===== src/rtl/mem_stage_pkg.sv =====
// Purpose: state and exception encodings shared by the MEM stage and its bus controller.
// Latency: none (types and constants only).
// Backpressure: none.
package mem_stage_pkg;

    typedef enum logic [1:0] {
        MS_IDLE  = 2'd0,
        MS_REQ   = 2'd1,
        MS_WAIT  = 2'd2,
        MS_DRAIN = 2'd3
    } ms_state_t;

    // mem_exc is {ades, adel}
    localparam logic [1:0] MEM_EXC_NONE = 2'b00;
    localparam logic [1:0] MEM_EXC_ADEL = 2'b01;
    localparam logic [1:0] MEM_EXC_ADES = 2'b10;

endpackage


===== src/rtl/mem_bus_ctrl.sv =====
// Purpose: req/gnt/rvalid data-bus sequencer for one word access at a time.
// Latency: done fires in the cycle d_rvalid arrives (earliest: the first REQ cycle).
// Backpressure: idle low from start until the access completes or is drained.
module mem_bus_ctrl
    import mem_stage_pkg::*;
#(
    parameter int DATA_W = 32
) (
    input  logic              clk,
    input  logic              resetn,
    input  logic              start,
    input  logic              start_we,
    input  logic [DATA_W-1:0] start_addr,
    input  logic [DATA_W-1:0] start_wdata,
    input  logic              abort,
    output logic              idle,
    output logic              done,
    output logic [DATA_W-1:0] rdata,
    output logic              d_req,
    output logic              d_we,
    output logic [DATA_W-1:0] d_addr,
    output logic [DATA_W-1:0] d_wdata,
    input  logic              d_gnt,
    input  logic              d_rvalid,
    input  logic [DATA_W-1:0] d_rdata
);

    ms_state_t state_q, state_d;

    always_ff @(posedge clk or negedge resetn) begin
        if (!resetn) begin
            state_q <= MS_IDLE;
            d_we    <= 1'b0;
            d_addr  <= '0;
            d_wdata <= '0;
        end else begin
            state_q <= state_d;
            if (start && state_q == MS_IDLE) begin
                d_we    <= start_we;
                d_addr  <= start_addr;
                d_wdata <= start_wdata;
            end
        end
    end

    always_comb begin
        state_d = state_q;
        done    = 1'b0;
        d_req   = 1'b0;
        case (state_q)
            MS_IDLE: begin
                if (start) state_d = MS_REQ;
            end
            MS_REQ: begin
                if (abort) begin
                    // A grant that lands anyway leaves the access in flight on the bus.
                    if (d_gnt && !d_rvalid) state_d = MS_DRAIN;
                    else                    state_d = MS_IDLE;
                end else begin
                    d_req = 1'b1;
                    if (d_gnt) begin
                        if (d_rvalid) begin
                            done    = 1'b1;
                            state_d = MS_IDLE;
                        end else begin
                            state_d = MS_WAIT;
                        end
                    end
                end
            end
            MS_WAIT: begin
                if (d_rvalid) begin
                    done    = !abort;
                    state_d = MS_IDLE;
                end else if (abort) begin
                    state_d = MS_DRAIN;
                end
            end
            MS_DRAIN: begin
                if (d_rvalid) state_d = MS_IDLE;
            end
            default: state_d = MS_IDLE;
        endcase
    end

    assign idle  = (state_q == MS_IDLE);
    assign rdata = d_rdata;

endmodule


===== src/rtl/mem_stage.sv =====
// Purpose: MEM pipeline stage; registers EX results, runs LW/SW on the data bus, feeds WB.
// Latency: 1 cycle for non-memory ops; capture + REQ + retire (minimum) for LW/SW.
// Backpressure: ex_ready low while a bus access is outstanding. MEM_ALIGN_CHECK_EN adds address-alignment exceptions.
module mem_stage
    import mem_stage_pkg::*;
#(
    parameter int DATA_W  = 32,
    parameter int RADDR_W = 5
) (
    input  logic               clk,
    input  logic               resetn,
    input  logic               flush,
    input  logic               ex_valid,
    output logic               ex_ready,
    input  logic [DATA_W-1:0]  ex_alures,
    input  logic               ex_is_load,
    input  logic               ex_m_wen,
    input  logic [DATA_W-1:0]  ex_m_addr,
    input  logic [DATA_W-1:0]  ex_m_dout,
    input  logic               ex_wreg,
    input  logic [RADDR_W-1:0] ex_waddr,
    output logic               d_req,
    output logic               d_we,
    output logic [DATA_W-1:0]  d_addr,
    output logic [DATA_W-1:0]  d_wdata,
    input  logic               d_gnt,
    input  logic               d_rvalid,
    input  logic [DATA_W-1:0]  d_rdata,
    output logic               wb_valid,
    output logic               wb_wreg,
    output logic [RADDR_W-1:0] wb_waddr,
    output logic [DATA_W-1:0]  wb_wdata,
    output logic [1:0]         mem_exc
);

    logic               idle, done, capture, is_mem, misalign, start;
    logic [DATA_W-1:0]  rdata;
    logic               ld_q, wreg_q;
    logic [RADDR_W-1:0] waddr_q;

    assign ex_ready = idle;
    assign capture  = ex_valid && !flush && idle;
    assign is_mem   = ex_is_load || ex_m_wen;
`ifdef MEM_ALIGN_CHECK_EN
    assign misalign = is_mem && (ex_m_addr[1:0] != 2'b00);
`else
    assign misalign = 1'b0;
`endif
    assign start    = capture && is_mem && !misalign;

    mem_bus_ctrl #(
        .DATA_W(DATA_W)
    ) u_bus (
        .clk        (clk),
        .resetn     (resetn),
        .start      (start),
        .start_we   (ex_m_wen),
        .start_addr (ex_m_addr),
        .start_wdata(ex_m_dout),
        .abort      (flush),
        .idle       (idle),
        .done       (done),
        .rdata      (rdata),
        .d_req      (d_req),
        .d_we       (d_we),
        .d_addr     (d_addr),
        .d_wdata    (d_wdata),
        .d_gnt      (d_gnt),
        .d_rvalid   (d_rvalid),
        .d_rdata    (d_rdata)
    );

    always_ff @(posedge clk or negedge resetn) begin
        if (!resetn) begin
            wb_valid <= 1'b0;
            wb_wreg  <= 1'b0;
            wb_waddr <= '0;
            wb_wdata <= '0;
            mem_exc  <= MEM_EXC_NONE;
            ld_q     <= 1'b0;
            wreg_q   <= 1'b0;
            waddr_q  <= '0;
        end else begin
            wb_valid <= 1'b0;
            wb_wreg  <= 1'b0;
            mem_exc  <= MEM_EXC_NONE;
            if (capture && !is_mem) begin
                wb_valid <= 1'b1;
                wb_wreg  <= ex_wreg;
                wb_waddr <= ex_waddr;
                wb_wdata <= ex_alures;
            end else if (capture && misalign) begin
                // Faulting address goes to WB so the exception handler can report it.
                wb_valid <= 1'b1;
                wb_waddr <= ex_waddr;
                wb_wdata <= ex_m_addr;
                mem_exc  <= ex_is_load ? MEM_EXC_ADEL : MEM_EXC_ADES;
            end else if (start) begin
                ld_q    <= ex_is_load;
                wreg_q  <= ex_wreg;
                waddr_q <= ex_waddr;
            end
            if (done) begin
                wb_valid <= 1'b1;
                wb_wreg  <= ld_q && wreg_q;
                wb_waddr <= waddr_q;
                if (ld_q) wb_wdata <= rdata;
            end
        end
    end

endmodule

===== config.mk =====
export PLATFORM = asap7
export DESIGN_NAME = mem_stage
export DESIGN_NICKNAME = d
export VERILOG_FILES = /design/src/rtl/mem_stage_pkg.sv /design/src/rtl/mem_bus_ctrl.sv /design/src/rtl/mem_stage.sv
export SDC_FILE = /design/constraint.sdc
export NUM_CORES = 1
export LEC_CHECK = 0
export ABC_CLOCK_PERIOD_IN_PS = 1230
export BUFFER_PORTS_ARGS = -buffer_cell BUFx2_ASAP7_75t_R
export CORE_MARGIN = 3
export CORE_UTILIZATION = 29
export CORNER = WC
export CTS_BUF_LIST = BUFx4_ASAP7_75t_R
export DETAILED_ROUTE_END_ITERATION = 16
export SLEW_MARGIN = 5
export SYNTH_ARGS = -nofsm -noshare
export SYNTH_HDL_FRONTEND = slang
export SYNTH_SLANG_ARGS = --single-unit
export TNS_END_PERCENT = 10

===== constraint.sdc =====
# times in ps, capacitances in fF
create_clock -name clk -period 1230 [get_ports clk]
set_input_delay 184.5 -clock clk [delete_from_list [all_inputs] [get_ports clk]]
set_output_delay 184.5 -clock clk [all_outputs]
set_load 2 [all_outputs]

==> impl_metrics.yaml, run 1 <==
routing:
  drtPass1Iterations: 4
  routed_wirelength_mm: 2.51
  ant_nets: 0
  wl_per_cell_microns: 2.39
  vias: 6128
  vias_per_cell: 5.85
  drc: 0
  drtIter0Drc: 197
timing:
  period_minus_slack_ps: 661
  finClkSkew_ps: 7.37
  holdWs_ps: 91.1
  max_freq_mhz: 1510
  setup_violations: 0
  hold_viol: 0
  tns_ps: 0
  slew_violations: 0
  timing.slew.headroom: 0.260
  worst_slack_ps: 569
  min_period_over_period: 0.538
  rsz0062_at_grt: "false"
  worstMarginPinSlew_ps: 237
synthesis:
  synth-main-ff-cell: "DFFASRHQNx1"
  ys_warn_count: 1
  synth.top_cell.area_share: 0.535
  synth_cells: 564
  synthesis.area_sq_um: 80.1
  avgSynthCellArea_sq_um: 0.142
  synth_seq_area_share: 0.535
  synthTopCellsByArea: "DFFASRHQNx1 (53%), INVx1 (7.7%), AND2x2 (7.1%)"
  synthArstFlopShare: 1.00
  yosysUniqueCellTypes: 25
  ys_seq_elements: 113
  synth_largest_area_cell: "DFFASRHQNx1"
placement:
  io_buffers: 247
  placed_area_sq_um: 103
  hpwlAfterDp_mm: 1.96
  place_inst: 1015
  place_ws_ps: 474
  gp_congestion: 0.522
floorplanning:
  start_util: 0.298
  core_area_sq_um: 269
  io_pins: 250
  row_count: 60
  dieArea_sq_um: 512
  die_w_microns: 22.6
  die_h_microns: 22.6
power_and_ir_drop:
  leakage_nw: 986
  p_total_mw: 0.322
  powerDensity_mw_per_mm2: 3040
  peakVddDrop_mv: 1.07
global_routing:
  gr-total-overflow: 0
  grt_pass1_vias: 5628
  grt_max_degree: 69
  track_usage: 0.0576
  grt_pass1_wl_mm: 3.55
layout:
  fin_cells: 1047
  drive_above_1_share: 0.466
  area_delta_synth_final_pct: 32.3
  final_util: 0.395
  antenna_cells: 0
  fillers: 1425
  final_cell_area_sq_um: 106
  nets: 1056
run_status:
  status: "completed"
critical_path:
  reg2reg_setup_slack_ps: 569
  required_ps: 1307
  crit_path_start_kind: "register"
  cp.arrival_ps: 738
  worstReg2RegEnd: "u_bus.d_wdata[8]$_DFFE_PN0P_"
  crit_path_end: "u_bus.d_wdata[8]$_DFFE_PN0P_"
  slowest_stage: "BUFx2"
  crit_buf_inv: 1
  crit_path_start: "u_bus.state_q[0]$_DFFE_PN0P_"
  path_class: "register to register"
  cp_top_family: "simple AND/OR/NAND/NOR gates"
  path_depth: 6
  max_stage_delay_ps: 139
  worstPathCellList: "AND2x4, AND3x1, OA21x2, BUFx2, AND2x2, AO21x2"
  rr_startpoint: "u_bus.state_q[0]$_DFFE_PN0P_"
  cp-end-kind: "register"
  r2r_cells: 6
  crit_path_max_fanout: 39
clocking:
  cts.clk_slew.worst_paths_ps: 32
  cts_made_buffers: 17
  root_buffer: "BUFx4"
  postCtsHoldBufs: 0
  cts_resized: 0
  cts_tree: "built"
  cts_setup_buffers: 0
  ctsLongestPathBuffers: 2
  insertion_delay_ps: 108
  clock_sinks: 113
  htreeDepth: 4
worst_hold_path:
  hp-class: "input pin to asynchronous set/reset pin"
job:
  cap_viol_max_count: 0
==> where the power goes <==
| part | total (mW) | switching, mW | internal (mW) |
|---|---|---|---|
| Combinational | 0.132 | 0.0665 | 0.0651 |
| Sequential | 0.132 | 0.0121 | 0.120 |
| Clock | 0.0572 | 0.0337 | 0.0234 |
| Total | 0.322 | 0.112 | 0.209 |
==> synth_stat cells (all sizes together), types with 3 or more instances <==
cell type and count:
OR3 3, NOR2 13, AOI21 33, AO221 5, AO21 76, INV 141
OA21 3, NAND2 35, OA211 32, DFFASRHQN 113, AND2 66, BUF 34
==> per-layer routing <==
| layer | share of wire | GRT usage | routed length, microns | vias to the layer above |
|---|---|---|---|---|
| M2 | 0.35 | 0.113 | 874 | 3235 |
| M3 | 0.37 | 0.0885 | 927 | 426 |
| M7 | 0 | 0 | 0 | - |
| M1 | - | - | - | 2315 |
| M4 | 0.18 | 0.0546 | 455 | 150 |
| M5 | 0.099 | 0.0350 | 249 | 2 |
| M6 | 0 | 0 | 0 | 0 |
==> cells in the final DEF, fill, tap and decap left out, types with 5 or more instances in the layout <==
cell type,Yosys,layout
AND2x2,65,65
AO21x1,32,32
AO21x2,44,44
AO221x1,5,5
AOI21x1,33,33
BUFx2,18,248
BUFx4,0,18
DFFASRHQNx1,113,113
INVx1,141,141
INVx2,0,9
NAND2x1,35,35
NOR2x1,13,13
OA211x2,32,32
TIEHIx1,1,113
==> logic make-up (layout without fill, tap and decap cells) <==
logic type             Yosys count  after routing  share of synthesized area
AOI/OAI and AO/OA              152            152                      0.204
DFF                            113            113                      0.535
and+or+nand+nor                122            122                      0.134
buffers and inverters          175            425                      0.125
other                            2            115                    0.00109
==> sequential cells by signal, summed over array words and instances (netlist names) <==
| name | cells |
|---|---|
| wb_wdata | 32 |
| wreg_q | 1 |
| wb_waddr | 5 |
| u_bus.d_addr | 32 |
| ld_q | 1 |
| u_bus.d_we | 1 |
| waddr_q | 5 |
| u_bus.state_q | 2 |
| wb_valid | 1 |
| u_bus.d_wdata | 32 |
| wb_wreg | 1 |
==> final cells by class <==
class	instances	area, sq um	share of cell area
flip-flops and latches	113	42.8	0.404
multi-input cells	274	27.1	0.256
repair buffers	252	18.5	0.175
inverters	141	6.17	0.0582
tie cells	115	5.03	0.0475
well taps	120	3.50	0.0330
clock buffers	18	1.84	0.0173
clock inverters	14	0.948	0.00894
==> how the worst min path moves through the flow <==
| stage | startpoint | to | slack, ps |
|---|---|---|---|
| 2_1_floorplan | u_bus.d_we$_DFFE_PN0P_ | u_bus.d_we$_DFFE_PN0P_ | 103 |
| 3_3_place_gp | wreg_q$_DFFE_PN0P_ | wb_wreg$_DFF_PN0_ | 102 |
| 3_5_place_dp | u_bus.d_addr[20]$_DFFE_PN0P_ | u_bus.d_addr[20]$_DFFE_PN0P_ | 102 |
| 4_1_cts | d_rvalid | u_bus.state_q[1]$_DFFE_PN0P_ | 88 |
| 5_1_grt | d_rvalid | u_bus.state_q[1]$_DFFE_PN0P_ | 84 |
| 6_report | resetn | wb_wdata[12]$_DFF_PN0_ | 91 |
No activity file was read; power rests on OpenSTA's default activity.
==> inputs of run 2 (changes only) <==
ABC_CLOCK_PERIOD_IN_PS = 655   (was 1230)
clock period = 655 ps   (was 1230 ps; I/O delays follow)
==> run 2 against run 1 <==
  * Global-route usage is essentially flat
  * Critical path depth did not move
  * Non-clock buffer count is 5 higher
  * Via count shrank 0.15%
  * Sequential cell count unchanged
  * Largest cell class unchanged
==> impl_metrics.yaml, run 2 (synthesis gave the netlist of run 1 again) <==
run_status:
  status: "completed"
layout:
  final_common_cell: "BUFx2"
  nets: 1061
  top_regs: "u_bus.d_addr (32), u_bus.d_wdata (32), wb_wdata (32)"
  multi_input_area_sq_um: 27.1
  antenna_cells: 0
  fillers: 1429
  fin_cells: 1052
  area_delta_synth_final_pct: 33.0
  seq_area_sq_um: 42.8
  mostFrequentLayoutCells: "BUFx2 (251), INVx1 (141), DFFASRHQNx1 (113), TIEHIx1 (113), AND2x2 (65)"
  drive_above_1_share: 0.469
critical_path:
  crit_path_max_fanout: 47
  worstPathCellList: "AND2x4, AND3x1, OA21x2, BUFx3, AND2x2, AO21x2"
  worstReg2RegEnd: "u_bus.d_wdata[8]$_DFFE_PN0P_"
  required_ps: 731
  max_stage_delay_ps: 128
  cp.arrival_ps: 598
  cp-end-kind: "register"
  rr_startpoint: "u_bus.state_q[0]$_DFFE_PN0P_"
  path_class: "register to register"
  crit_path_start_kind: "register"
  slowest_stage: "DFFASRHQNx1"
  r2r_cells: 6
  reg2reg_setup_slack_ps: 133
  crit_path_end: "u_bus.d_wdata[8]$_DFFE_PN0P_"
  crit_path_start: "u_bus.state_q[0]$_DFFE_PN0P_"
timing:
  tns_ps: 0
  min_period_over_period: 0.797
  max_freq_mhz: 1920
  rsz0062_at_grt: "false"
  slew_violations: 0
  hold_viol: 0
  setup_violations: 0
  worstMarginPinSlew_ps: 274
  timing.slew.headroom: 0.143
  finClkSkew_ps: 6.27
  period_minus_slack_ps: 522
global_routing:
  grt_pass1_wl_mm: 3.54
  grt_max_degree: 72
  grt_pass1_vias: 5669
  gr-total-overflow: 0
  track_usage: 0.0575
routing:
  routed_wirelength_mm: 2.49
  drc: 0
  wl_m2_microns: 864
  vias: 6119
  wl_m4_microns: 439
  highest_layer: "M5"
  drtPass1Iterations: 4
  ant_nets: 0
  wl_m3_microns: 922
  drtIter0Drc: 158
  wl_per_cell_microns: 2.37
  vias_per_cell: 5.82
clocking:
  clock_sinks: 113
  cts_tree: "built"
  cts.clk_slew.worst_paths_ps: 31
  htreeDepth: 4
  insertion_delay_ps: 106
  cts_made_buffers: 17
  ctsLongestPathBuffers: 2
  cts_resized: 0
  root_buffer: "BUFx4"
placement:
  place_inst: 1018
  io_buffers: 247
  hpwlAfterDp_mm: 1.96
  gp_congestion: 0.514
worst_hold_path:
  hp-class: "input pin to register"
power_and_ir_drop:
  powerDensity_mw_per_mm2: 5700
  peakVddDrop_mv: 2.24
  leakage_nw: 998
floorplanning:
  row_count: 60
  start_util: 0.298
  dieArea_sq_um: 512
  core_area_sq_um: 269
  die_w_microns: 22.6
  io_pins: 250
  die_h_microns: 22.6
job:
  cap_viol_max_count: 0
-- run 2: worst max-delay path: cells and delay by family (launching register included) --
family	cells	cell delay, ps
AO/OA/AOI/OAI	2	75
buffers and inverters	1	87
flip-flops	1	128
AND/OR/NAND/NOR	3	184
-- run 2: cell type report --
| type | count | share of cell area |
|---|---|---|
| timing repair buffer | 257 | 0.178 |
| clock buffer | 20 | 0.0192 |
| tap | 120 | 0.0329 |
| sequential | 113 | 0.402 |
| multi-input combinational | 274 | 0.255 |
| tie | 115 | 0.0472 |
| clock inverter | 12 | 0.00794 |
| inverter | 141 | 0.0579 |
-- run 2: per-stage QoR --
step	worst slack [ps]	utilization	hold WS [ps]	instance area, sq um	power [mW]
after floorplan	250	-	70.0	85.0	0.411
after global placement	144	0.385	102	103	0.504
after detailed placement	139	0.385	102	103	0.505
after CTS	138	0.396	4.49	106	0.617
after global routing	118	0.397	0.676	107	0.636
final	133	0.397	10.9	107	0.607
-- run 2: power breakdown --
group          internal (mW)  total, mW  switching [mW]
Clock                 0.0477      0.110          0.0627
Combinational          0.123      0.248           0.124
Sequential             0.226      0.249          0.0230
Total                  0.396      0.607           0.210
-- run 2: metal layers --
metal | vias to the layer above | track usage
M7 | - | 0
M6 | 0 | 0
M5 | 0 | 0.0388
M4 | 143 | 0.0536
M3 | 424 | 0.0874
M2 | 3227 | 0.111
M1 | 2325 | -
-- run 2: worst min-delay path by stage --
stage	from	endpoint	slack, ps	depth (start not counted)
finish	d_rvalid	u_bus.state_q[1]$_DFFE_PN0P_	11	2
global route	d_rdata[15]	wb_wdata[15]$_DFF_PN0_	0.7	3
CTS	d_rvalid	u_bus.state_q[1]$_DFFE_PN0P_	4	2
detailed placement	u_bus.d_addr[6]$_DFFE_PN0P_	u_bus.d_addr[6]$_DFFE_PN0P_	102	2
global placement	u_bus.d_addr[19]$_DFFE_PN0P_	u_bus.d_addr[19]$_DFFE_PN0P_	102	2
floorplan	resetn	ld_q$_DFFE_PN0P_	70	0
-- run 2: what timing repair did --
item                                   4_1_cts  5_1_grt
endpoints found under the hold margin        0        4
setup buffers                                0        0
hold buffers                                 0        2
